## config.mk

```make
export PLATFORM = asap7
export DESIGN_NAME = mips_multicycle_ctrl
export DESIGN_NICKNAME = d
export VERILOG_FILES = /design/src/rtl/mips_multicycle_ctrl.sv
export SDC_FILE = /design/constraint.sdc
export NUM_CORES = 1
export LEC_CHECK = 0
export BUFFER_PORTS_ARGS = -buffer_cell BUFx2_ASAP7_75t_R
export CORE_ASPECT_RATIO = 1.75
export CORE_MARGIN = 1.5
export CORE_UTILIZATION = 25
export CORNER = WC
export CTS_CLUSTER_DIAMETER = 15
export DETAILED_ROUTE_END_ITERATION = 8
export SETUP_SLACK_MARGIN = 40.0
export SLEW_MARGIN = 40
export SYNTH_ARGS = -nofsm -noshare
export SYNTH_HDL_FRONTEND = slang
export SYNTH_SLANG_ARGS = --single-unit
```

## constraint.sdc

```tcl
# times in ps, capacitances in fF
create_clock -name CLK -period 550 [get_ports CLK]
set_input_delay 110 -clock CLK [delete_from_list [all_inputs] [get_ports CLK]]
set_output_delay 110 -clock CLK [all_outputs]
set_load 3 [all_outputs]
```

## src/rtl/mips_multicycle_ctrl.sv

```systemverilog
// Multi-cycle control FSM for the R-type MIPS ALU datapath (fetch/decode/execute/writeback).
// Define MIPS_CTRL_SINGLE_STEP_EN to add a 'step' input that runs one instruction from IDLE.
module mips_multicycle_ctrl #(
    parameter int unsigned FETCH_TIMEOUT = 15,
    parameter int unsigned CNT_W         = 16
) (
    input  logic             CLK,
    input  logic             RESET,
    input  logic [31:0]      INSTRUCTION,
    input  logic             mem_ready,
    input  logic             run,
`ifdef MIPS_CTRL_SINGLE_STEP_EN
    input  logic             step,
`endif
    output logic             pc_write,
    output logic             ir_write,
    output logic             reg_write,
    output logic [3:0]       alu_ctrl,
    output logic [2:0]       state,
    output logic             illegal,
    output logic             timeout,
    output logic             halted,
    output logic [CNT_W-1:0] retired,
    output logic [CNT_W-1:0] illegal_cnt
);

    localparam int unsigned WAIT_W = (FETCH_TIMEOUT > 1) ? $clog2(FETCH_TIMEOUT + 1) : 1;

    typedef enum logic [2:0] {
        S_IDLE      = 3'd0,
        S_FETCH     = 3'd1,
        S_DECODE    = 3'd2,
        S_EXECUTE   = 3'd3,
        S_WRITEBACK = 3'd4,
        S_HALT      = 3'd5
    } state_t;

    state_t            cur;
    logic [31:0]       ir_q;
    logic [WAIT_W-1:0] wait_cnt;
    logic              go;
    logic              funct_ok;
    logic [3:0]        funct_alu;
    logic              unused_ir;

    assign state     = cur;
    assign unused_ir = ^{ir_q[25:16], ir_q[10:6]};

`ifdef MIPS_CTRL_SINGLE_STEP_EN
    // A step pulse only leaves IDLE; completion returns to IDLE whenever run is low.
    assign go = run | step;
`else
    assign go = run;
`endif

    always_comb begin
        funct_ok  = 1'b1;
        funct_alu = 4'b0010;
        unique case (ir_q[5:0])
            6'h20:   funct_alu = 4'b0010;
            6'h22:   funct_alu = 4'b0110;
            6'h24:   funct_alu = 4'b0000;
            6'h25:   funct_alu = 4'b0001;
            6'h27:   funct_alu = 4'b1100;
            6'h2A:   funct_alu = 4'b0111;
            default: funct_ok  = 1'b0;
        endcase
    end

    always_ff @(posedge CLK) begin
        if (RESET) begin
            cur         <= S_IDLE;
            ir_q        <= '0;
            wait_cnt    <= '0;
            pc_write    <= 1'b0;
            ir_write    <= 1'b0;
            reg_write   <= 1'b0;
            illegal     <= 1'b0;
            alu_ctrl    <= 4'b0010;
            timeout     <= 1'b0;
            halted      <= 1'b0;
            retired     <= '0;
            illegal_cnt <= '0;
        end else begin
            pc_write  <= 1'b0;
            ir_write  <= 1'b0;
            reg_write <= 1'b0;
            illegal   <= 1'b0;
            case (cur)
                S_IDLE: begin
                    wait_cnt <= '0;
                    if (go) cur <= S_FETCH;
                end
                S_FETCH: begin
                    if (mem_ready) begin
                        pc_write <= 1'b1;
                        ir_write <= 1'b1;
                        ir_q     <= INSTRUCTION;
                        wait_cnt <= '0;
                        cur      <= S_DECODE;
                    end else if (wait_cnt == WAIT_W'(FETCH_TIMEOUT - 1)) begin
                        timeout <= 1'b1;
                        halted  <= 1'b1;
                        cur     <= S_HALT;
                    end else begin
                        wait_cnt <= wait_cnt + WAIT_W'(1);
                    end
                end
                S_DECODE: begin
                    if (ir_q[31:26] == 6'h3F) begin
                        halted <= 1'b1;
                        cur    <= S_HALT;
                    end else if (ir_q[31:26] == 6'h00 && funct_ok) begin
                        alu_ctrl <= funct_alu;
                        cur      <= S_EXECUTE;
                    end else begin
                        illegal <= 1'b1;
                        if (illegal_cnt != '1) illegal_cnt <= illegal_cnt + CNT_W'(1);
                        cur <= run ? S_FETCH : S_IDLE;
                    end
                end
                S_EXECUTE: cur <= S_WRITEBACK;
                S_WRITEBACK: begin
                    reg_write <= (ir_q[15:11] != 5'd0);
                    if (retired != '1) retired <= retired + CNT_W'(1);
                    cur <= run ? S_FETCH : S_IDLE;
                end
                S_HALT: halted <= 1'b1;
                default: cur <= S_IDLE;
            endcase
        end
    end

endmodule

```

==> results of run 1 <==
[layout by cell type (no fill, tap or decap)]
master | Yosys | final
BUFx24 | 0 | 4
OR3x2 | 1 | 1
DFFHQNx1 | 65 | 65
AOI21x1 | 4 | 4
AOI211x1 | 1 | 1
BUFx4f | 0 | 1
INVx2 | 1 | 2
BUFx4 | 0 | 9
AO21x1 | 20 | 20
INVx1 | 57 | 56
AND5x1 | 1 | 1
BUFx10 | 0 | 1
BUFx6f | 2 | 1
OAI21x1 | 9 | 9
OR4x1 | 13 | 13
OA21x2 | 7 | 8
OA211x2 | 29 | 29
BUFx3 | 1 | 2
OR5x1 | 4 | 4
AOI221x1 | 1 | 1
XOR2x2 | 1 | 1
AND3x2 | 2 | 2
AND4x1 | 4 | 4
NAND2x1 | 39 | 39
OR4x2 | 1 | 1
AND3x1 | 21 | 21
NOR2x1 | 13 | 13
BUFx2 | 39 | 73
XNOR2x2 | 7 | 7
NOR3x1 | 3 | 3
INVx5 | 0 | 1
OR3x1 | 22 | 22
OR2x2 | 2 | 2
AND4x2 | 2 | 2
AND2x2 | 14 | 14
[worst paths after layout]
check / depth (start not counted) / slack, ps / from / end
setup / recovery: 6 / 58 / retired[7] / retired[0]
hold / removal: 3 / 65 / mem_ready / timeout
setup reg to reg: 6 / 58 / retired[7] / retired[0]
hold reg to reg: 1 / 79 / timeout / timeout
[layer usage]
| metal | routed length (µm) | vias to the layer above | global-route usage, % |
|---|---|---|---|
| M4 | 65 | 43 | 1.85 |
| M2 | 376 | 1788 | 8.13 |
| M6 | 0 | 0 | 0 |
| M5 | 34 | 0 | 1.52 |
| M3 | 542 | 132 | 9.50 |
| M7 | 0 | - | 0 |
| M1 | - | 1362 | - |
[through the flow]
stage | util [%] | cells
global route | 30.1 | 571
detailed placement | 28.3 | 552
CTS | 29.9 | 568
finish | 30.1 | 571
global placement | 28.3 | 552
floorplan | - | 388
[registers in the layout (all words and copies together) (netlist names), 3 cells and up]
register     count
ir_q            17
illegal_cnt     16
retired         16
alu_ctrl         4
wait_cnt         4
state            3
[what timing repair did]
item                                    CTS  global route
endpoints found under the setup margin    0             3
resized for setup                         0             0
hold buffers                              0             0
hold endpoints to repair                  0             0
setup buffers                             0             2
[area by class of cell]
| cell class | instances | area (µm²) | area share (%) |
|---|---|---|---|
| Multi-Input combinational cell | 222 | 22.3 | 39.5 |
| Sequential cell | 65 | 19.0 | 33.6 |
| Timing Repair Buffer | 76 | 5.64 | 9.99 |
| Tap cell | 134 | 3.91 | 6.92 |
| Clock buffer | 15 | 2.99 | 5.29 |
| Inverter | 58 | 2.57 | 4.55 |
| Clock inverter | 1 | 0.102 | 0.181 |
[power by group through the flow]
stage / combinational, µW / clock [µW] / sequential [µW]
final: 35.1 / 133 / 122
after global routing: 37.3 / 138 / 122
after CTS: 35.0 / 134 / 122
after detailed placement: 34.8 / 0 / 127
after global placement: 34.5 / 0 / 126
after floorplan: 33.6 / 0 / 125
[logic make-up after synthesis]
family	Yosys count	synth area share (%)
compound gates	71	16.3
xor+xnor	8	2.70
buf+inv	102	13.3
simple gates	142	27.8
flops	65	40.0
[worst min-delay path: stages]
cell	delay, ps
BUFx2	28
OR4x1	29
AOI21x1	13
==> key figures, run 1 <==
Outcome
  • Status: complete, no violations

Floorplanning
  • Die H: ~21 µm
  • DIE WIDTH: 13.4 µm
  • Starting density of the core: 25.3%
  • Die footprint: 285 µm²
  • # IOs: 81
  • Row count: 67
  • Core ar.: 188 µm²

Pwr
  • Sequential power share: 42.1%
  • VDD IR-drop max: slightly below 2 mV
  • P_leak: 0.750 µW
  • Clock share of power: between 40% and 50%
  • Internal power: about 220 µW
  • Switching share of power: between 20% and 30%
  • Total power: 290 µW
  • Power per Cell Area: 5140 nW/µm²
  • Combinational power share: about an eighth
  • Net Sw Power: 66.2 µW

Synthesis
  • Top_reg_cell synth: DFFHQNx1
  • Synth top cells by count: DFFHQNx1 (65), INVx1 (57), BUFx2 (39), NAND2x1 (39), OA211x2 (29)
  • Synth area leaders: DFFHQNx1 (40%), NAND2x1 (7.2%), OA211x2 (7.1%), BUFx2 (6.0%), INVx1 (5.3%)
  • Sequential cell area fraction in the yosys report: 40.0%
  • Post-synthesis net count: 424
  • Syn. warnings: 1
  • Synth top area share: approximately two fifths
  • Synth Area per Inst: 0.122 µm²
  • Largest area contributor in the netlist: DFFHQNx1
  • Synth Register Bits: 65
  • Syn Inst Count: approximately 390
  • Most numerous cell in the Yosys netlist: DFFHQNx1
  • Synth unique cells: 31
  • Ys async rst share: 0%
  • Post-synthesis cell area: 47.4 µm²

Worst setup path
  • Startpoint types: register
  • Cell Chain, Critical Path: OR5x1 > OR4x1 > NAND2x1 > BUFx2 > XNOR2x2 > AND2x2
  • Setup CP Type: reg2reg
  • Crit-path slowest cell: DFFHQNx1
  • Buf+Inv Stages, Crit Path: 1
  • Delay-heaviest family, CP: simple AND/OR/NAND/NOR gates
  • Crit path largest cell delay: 103 ps
  • Worst EP arrival: just under 600 ps
  • CP Data Required Time: 637 ps
  • Worst setup EP type: register
  • Worst-path fanout max: 9

CTS
  • Worst skew pair latency: 93 ps
  • Num Clock Sinks: 65
  • Clock root cell: BUFx4
  • CTS tree: built
  • Deepest clock path buffer count: 2
  • Clock transition at path regs: 37 ps
  • H-tree Lvls: 3
  • Clock buffer count from CTS: 9

Routing
  • Post-route ant nets: 0
  • First-pass iteration count of the detailed router: 2
  • Avg WL per Cell: 1.78 µm
  • WL final: approximately 1000 µm
  • DRC Markers: 0
  • Via count: roughly 3300
  • Drt initial violations: 53
  • Post-DR vias/cell: between 5 and 6

STA
  • Final period utilization: 89.5%
  • Slew Viols, Final: 0
  • Maximum clock rate: 2030 MHz
  • Max transition margin: 46.7%
  • Fin Hold WS: 64.7 ps
  • Setup ws final: between 50 and 60 ps
  • Final setup fails: 0
  • Layout Skew: 7.92 ps
  • Final number of hold-violating endpoints: 0
  • RSZ-0062 raised after global routing: no
  • Setup TNS: 0 ps
  • Crit path time final: 492 ps
  • Worst Tran Pin Value: 171 ps

Final layout
  • Post-route cell area: 56.5 µm²
  • Share of layout cells above drive strength 1: 36.8%
  • Layout area overhead: 19.0%
  • Ant diodes: 0
  • Final nets: approximately 470
  • FILL cells: between 900 and 1000

GRT
  • GRT overflow: 0
  • Vias in the first global route: 3286
  • First-pass GRT wire length: between 1500 and 2000 µm
  • Largest net degree at the start of global routing: 35
  • GRT Total Usage: about 4.4%

Place
  • IO buf count: 65
  • Area after DPL: roughly 53 µm²
  • Final Wtd Congestion: approximately 0.50
  • DP Wirelength: 779 µm
  • Pre-CTS WS: 51.4 ps

Job
  • Max Cap Viol: 0

Hold path
  • Worst Hold Class: in2reg
No activity file was read; power rests on OpenSTA's default activity.
==> run 2, diff against run 1 <==
- ABC_CLOCK_PERIOD_IN_PS: default -> 550
- CAP_MARGIN: default -> 15
- CORE_MARGIN: 1.5 -> 1.2
==> run 2 against run 1 <==
Register-to-register slack better by 2 ps. Clock power decreased by 39%. Sequential share of layout area rose by 0.96 points. Worst setup slack better by 2.4 ps. Sequential cell count stayed put. Core utilization down 0.40 points. Final area fell by 2.8%. First-iteration DRC count is 17% lower. Non-clock buffer count is 1 lower. Clock skew decreased by 1.1 ps. Cell count shrank 0.70%. Global-route usage rose by 0.20 points. Critical endpoint is now retired[11]. Largest power group is now sequential cells.
==> key figures, run 2 (synthesized netlist as in run 1, its figures left out) <==
Outcome
  • Status: complete, no violations

Final layout
  • Final nets: 467 (-0.21%)
  • FILL cells: 883 (-5.3%)
  • Commonest non-fill, non-tap cells in the layout: BUFx2 (73), DFFHQNx1 (65), INVx1 (56), NAND2x1 (39), OA211x2 (29)
  • Commonest non-fill, non-tap cell in the layout: BUFx2
  • Final cell utilization of the core: 29.7% (-0.40 points)
  • Ant diodes: 0 (unchanged)
  • Top reg by flops: ir_q
  • Layout area overhead: 15.7%
  • Top Registers: ir_q (17), illegal_cnt (16), retired (16)
  • Max reg flops: 17 (unchanged)
  • Share of layout cells above drive strength 1: 36.6% (-0.29 points)

Floorplanning
  • Die H: 20.6 µm (-2.8%)
  • Core ar.: 185 µm² (-1.5%)
  • # IOs: 81 (unchanged)
  • DIE WIDTH: 12.8 µm (-4.5%)
  • Row count: 66 (-1.5%)
  • Starting density of the core: 25.7% (+0.38 points)
  • Die footprint: 264 µm² (-7.2%)

CTS
  • Worst skew pair latency: 91 ps (-2 ps)
  • Deepest clock path buffer count: 2 (unchanged)
  • Clock transition at path regs: 33 ps (-5 ps)
  • Num Clock Sinks: 65 (unchanged)
  • CTS tree: built
  • Clock root cell: BUFx4
  • Clock buffer count from CTS: 9 (unchanged)
  • H-tree Lvls: 3 (unchanged)
  • Hold_buf cts: 0 (unchanged)
  • Setup Fix Bufs, Post-CTS: 0 (unchanged)
  • Post-cts resize count: 0 (unchanged)

STA
  • Final period utilization: 89.1% (-0.45 points)
  • Setup TNS: 0 ps (unchanged)
  • Worst Tran Pin Value: 169 ps (-1.54 ps)
  • RSZ-0062 raised after global routing: no
  • Final number of hold-violating endpoints: 0 (unchanged)
  • Final setup fails: 0 (unchanged)
  • Setup ws final: 60.2 ps (+2.45 ps)
  • Slew Viols, Final: 0 (unchanged)
  • Max transition margin: 47.1% (+0.48 points)
  • Layout Skew: 6.86 ps (-1.06 ps)
  • Crit path time final: 490 ps (-2.45 ps)
  • Maximum clock rate: 2040 MHz (+0.50%)

Worst setup path
  • Worst EP arrival: 576 ps (-4 ps)
  • Worst setup EP type: register
  • Worst R2R Start: retired[7]
  • Crit path largest cell delay: 102 ps (about the same)
  • Crit-path slowest cell: DFFHQNx1
  • Worst-path fanout max: 9 (unchanged)
  • Crit path from: retired[7]
  • CP Data Required Time: 636 ps (about the same)
  • Cell Chain, Critical Path: OR5x1 > OR4x1 > NAND2x1 > OR3x1 > XNOR2x2 > AND2x2
  • Startpoint types: register
  • Setup CP Type: reg2reg

GRT
  • Vias in the first global route: 3225 (-1.9%)
  • Largest net degree at the start of global routing: 37 (+5.7%)
  • First-pass GRT wire length: 1540 µm (-3.4%)
  • GRT overflow: 0 (unchanged)
  • GRT Total Usage: 4.55% (+0.20 points)

Place
  • DP Wirelength: 756 µm (-2.9%)
  • Pre-CTS WS: 48.9 ps (-2.42 ps)
  • Final Wtd Congestion: 0.509 (+1.1%)
  • IO buf count: 65 (unchanged)

Routing
  • Drt initial violations: 44 (-17%)
  • Post-route ant nets: 0 (unchanged)
  • Avg WL per Cell: 1.75 µm (-2.1%)
  • WL final: 990 µm (-2.8%)
  • DRC Markers: 0 (unchanged)
  • First-pass iteration count of the detailed router: 4 (+2)
  • Post-DR vias/cell: 5.75 (-1.3%)
  • Via count: 3259 (-2.0%)

Hold path
  • Worst Hold Class: in2reg
  • Worst Min Path Start: INSTRUCTION[15]

Pwr
  • Total power: 237 µW (-18%)
  • P_leak: 0.713 µW (-5.0%)
  • VDD IR-drop max: 1.20 mV (-38%)
  • Power per Cell Area: 4330 nW/µm² (-16%)

Job
  • Max Cap Viol: 0 (unchanged)
-- run 2: cell types whose count changed in the layout (fill, tap and decap cells not counted) --
cell and delta:
BUFx24 -4, BUFx10 +1, BUFx3 +1, BUFx4f +1
BUFx6f -1, INVx3 +1, INVx5 -1
-- run 2: final cells by class --
class	count	area, µm²	share of cell area [%]
Clock buffer	14	1.63	2.98
Clock inverter	1	0.0729	0.133
Multi-Input combinational cell	222	22.3	40.6
Sequential cell	65	19.0	34.5
Tap cell	132	3.85	7.01
Timing Repair Buffer	75	5.51	10.0
Inverter	58	2.57	4.68
-- run 2: worst paths after layout --
kind / to / slack (ps) / cells after the start
max: retired[11] / 60 / 6
min: ir_q[15] / 66 / 2
max reg2reg: retired[11] / 60 / 6
min reg2reg: timeout / 79 / 1
-- run 2: critical path: cells and delay by family, from the launching register on --
family                    cells  cell delay, ps
xor gates and xnor gates      1              59
DFF                           1             102
and+or+nand+nor               5             323
-- run 2: power breakdown --
part           total (µW)  switching (µW)  internal [µW]
logic                34.7            17.7           16.4
registers             122            4.83            117
clock network        80.6            38.6           41.9
-- run 2: per-stage QoR --
step | area (µm²) | hold slack (ps) | std cells
floorplan | 47.4 | 76.3 | 388
global placement | 52.8 | 79.7 | 548
detailed placement | 52.8 | 80.4 | 548
CTS | 54.5 | 63.0 | 563
global route | 54.9 | 59.5 | 567
finish | 54.9 | 66.4 | 567
-- run 2: per-layer routing --
| metal | vias up | global-route usage [%] | wire length [µm] |
|---|---|---|---|
| M3 | 115 | 9.79 | 529 |
| M4 | 44 | 1.74 | 56 |
| M6 | 0 | 0 | 0 |
| M7 | - | 0 | 0 |
| M2 | 1741 | 8.62 | 367 |
| M1 | 1359 | - | - |
| M5 | 0 | 1.84 | 36 |
==> run 3, diff against run 2 <==
- ABC_AREA: default -> 1
==> run 3 against run 2 <==
Critical endpoint is now illegal_cnt[1]. Clock power increased by 19%. Via count increased by 9.1%. Fmax increased by 1.7%. Critical path depth increased by 4. Final area increased by 14%. Core utilization increased by 0.068 points. Worst setup slack improved by 8.3 ps. Combinational power increased to 3.0 times the previous value. Count of clock-buffer cells in the layout decreased by 2. Total power increased by 45%. Synthesized area increased by 12%.
==> key figures, run 3 <==
Final layout
  • Ant diodes: 0 (unchanged)
  • Top reg by flops: ir_q
  • Layout area overhead: 17.3%
  • Reg area: 19.0 µm² (unchanged)
  • Commonest non-fill, non-tap cells in the layout: BUFx2 (71), DFFHQNx1 (65), INVx1 (62), NAND2x1 (38), NOR2x1 (37)
  • Area of the multi-input gates: 28.7 µm² (+29%)
  • Commonest non-fill, non-tap cell in the layout: BUFx2
  • Share of layout cells above drive strength 1: 35.4% (-1.2 points)
  • Top Registers: ir_q (17), illegal_cnt (16), retired (16)
  • Final nets: 523 (+12%)
  • FILL cells: 1007 (+14%)
  • Max reg flops: 17 (unchanged)

Place
  • Pre-CTS WS: 70.3 ps (+21.4 ps)
  • IO buf count: 65 (unchanged)
  • Final Wtd Congestion: 0.532 (+4.5%)
  • DP Wirelength: 879 µm (+16%)

GRT
  • GRT overflow: 0 (unchanged)
  • Largest net degree at the start of global routing: 29 (-22%)
  • First-pass GRT wire length: 1790 µm (+16%)
  • GRT Total Usage: 4.76% (+0.21 points)
  • Vias in the first global route: 3774 (+17%)

Routing
  • DRC Markers: 0 (unchanged)
  • Post-DR vias/cell: 5.61 (-2.4%)
  • Via count: 3556 (+9.1%)
  • Avg WL per Cell: 1.73 µm (-0.72%)
  • Drt initial violations: 62 (+41%)
  • First-pass iteration count of the detailed router: 4 (unchanged)
  • WL final: 1100 µm (+11%)
  • Post-route ant nets: 0 (unchanged)
  • Wire length on M3: 620 µm (+17%)
  • WL M2: 376 µm (+2.5%)
  • WL M4: 63 µm (+13%)

STA
  • Crit path time final: 482 ps (-8.25 ps)
  • Setup ws final: 68.4 ps (+8.25 ps)
  • Final number of hold-violating endpoints: 0 (unchanged)
  • Max transition margin: 45.3% (-1.8 points)
  • Slew Viols, Final: 0 (unchanged)
  • Final setup fails: 0 (unchanged)
  • Maximum clock rate: 2080 MHz (+1.7%)
  • RSZ-0062 raised after global routing: no
  • Worst Tran Pin Value: 175 ps (+5.80 ps)
  • Setup TNS: 0 ps (unchanged)
  • Layout Skew: 7.87 ps (+1.01 ps)
  • Final period utilization: 87.6% (-1.5 points)

Worst setup path
  • Worst-path fanout max: 13 (+4)
  • Worst setup EP type: register
  • Worst EP arrival: 556 ps (-20 ps)
  • CP Data Required Time: 624 ps (-12 ps)
  • Startpoint types: register
  • Setup CP Type: reg2reg

Synthesis
  • Synth top cells by count: DFFHQNx1 (65), INVx1 (63), NAND2x1 (38)
  • Synth unique cells: 34 (+9.7%)
  • Syn Inst Count: 432 (+11%)
  • Synth Area per Inst: 0.123 µm² (+0.97%)
  • Top_reg_cell synth: DFFHQNx1
  • Sequential cell area fraction in the yosys report: 35.5% (-4.4 points)
  • Largest area contributor in the netlist: DFFHQNx1
  • Synth Register Bits: 65 (unchanged)
  • Ys async rst share: 0% (unchanged)
  • Post-synthesis cell area: 53.3 µm² (+12%)
  • Most numerous cell in the Yosys netlist: DFFHQNx1
  • Synth top area share: 35.5% (-4.4 points)
  • Post-synthesis net count: 468 (+10%)
  • Syn. warnings: 1 (unchanged)
  • Synth area leaders: DFFHQNx1 (36%), NAND2x1 (6.2%), NOR2x1 (6.1%), AOI21x1 (5.5%), INVx1 (5.2%)

CTS
  • Setup Fix Bufs, Post-CTS: 0 (unchanged)
  • Hold_buf cts: 0 (unchanged)
  • Num Clock Sinks: 65 (unchanged)
  • Clock transition at path regs: 38 ps (+6 ps)
  • Deepest clock path buffer count: 2 (unchanged)
  • Clock buffer count from CTS: 9 (unchanged)
  • Worst skew pair latency: 94 ps (+3 ps)
  • CTS tree: built
  • Clock root cell: BUFx4
  • Post-cts resize count: 0 (unchanged)
  • H-tree Lvls: 3 (unchanged)

Hold path
  • Worst Hold Class: in2reg

Floorplanning
  • Starting density of the core: 25.4% (-0.30 points)
  • Die H: 21.7 µm (+5.3%)
  • Core ar.: 210 µm² (+14%)
  • Die footprint: 292 µm² (+10%)
  • Row count: 71 (+7.6%)
  • DIE WIDTH: 13.4 µm (+4.9%)
  • # IOs: 81 (unchanged)

Pwr
  • P_leak: 0.786 µW (+10%)
  • VDD IR-drop max: 1.90 mV (+58%)
  • Power per Cell Area: 5490 nW/µm² (+27%)

Job
  • Max Cap Viol: 0 (unchanged)

Outcome
  • Status: complete, no violations
-- run 3: path summary, 6_finish.rpt --
kind,from,to,slack [ps],depth (start not counted)
max,ir_q[4],illegal_cnt[1],68,10
min,INSTRUCTION[4],ir_q[4],45,3
max reg2reg,ir_q[4],illegal_cnt[1],68,10
min reg2reg,illegal_cnt[15],illegal_cnt[15],79,1
-- run 3: per-stage QoR --
| stage | utilization [%] | hold slack, ps | cell area, µm² | instances | total power, µW |
|---|---|---|---|---|---|
| after detailed placement | 28.8 | 79.8 | 60.4 | 618 | 253 |
| after global placement | 28.8 | 79.2 | 60.4 | 618 | 252 |
| after floorplan | - | 76.3 | 53.3 | 432 | 239 |
| after CTS | 29.8 | 40.9 | 62.6 | 634 | 347 |
| final | 29.8 | 44.7 | 62.6 | 634 | 344 |
| after global routing | 29.8 | 39.6 | 62.6 | 634 | 357 |
-- run 3: cell type report --
class | count | share of cell area [%]
well taps | 142 | 6.62
clock inverters | 4 | 0.559
repair buffers | 72 | 8.46
inverters | 72 | 5.34
multi-input cells | 267 | 45.9
flip-flops and latches | 65 | 30.3
clock buffers | 12 | 2.82
-- run 3: power breakdown --
group,switching [µW],internal (µW)
registers,10.8,131
logic,62.6,42.0
clock network,44.0,52.2
total,117,225
-- run 3: critical path, cell delays in order, from the launching register on --
cell and delay [ps]:
DFFHQNx1 96, NAND2x1 55, NOR2x1 44, OAI21x1 25, INVx1 23, OAI21x1 35, NAND2x1 33, NOR2x2 58
NAND2x1 34, NAND2x1 22, AND2x2 33
-- run 3: cells by family (layout without fill, tap and decap cells) --
group,after synthesis,count (layout),synth area share [%]
compound gates,99,99,20.8
buf+inv,100,160,10.6
flops,65,65,35.5
simple gates,155,155,29.1
xor+xnor,13,13,3.91
-- run 3: routing by layer --
layer	up-vias	GRT usage, %	part of all wire (%)
M1	1483	-	-
M2	1916	8.32	34
M3	111	11.0	56
M4	46	1.71	5.7
M5	0	1.76	3.5
M6	0	0	0
M7	-	0	0
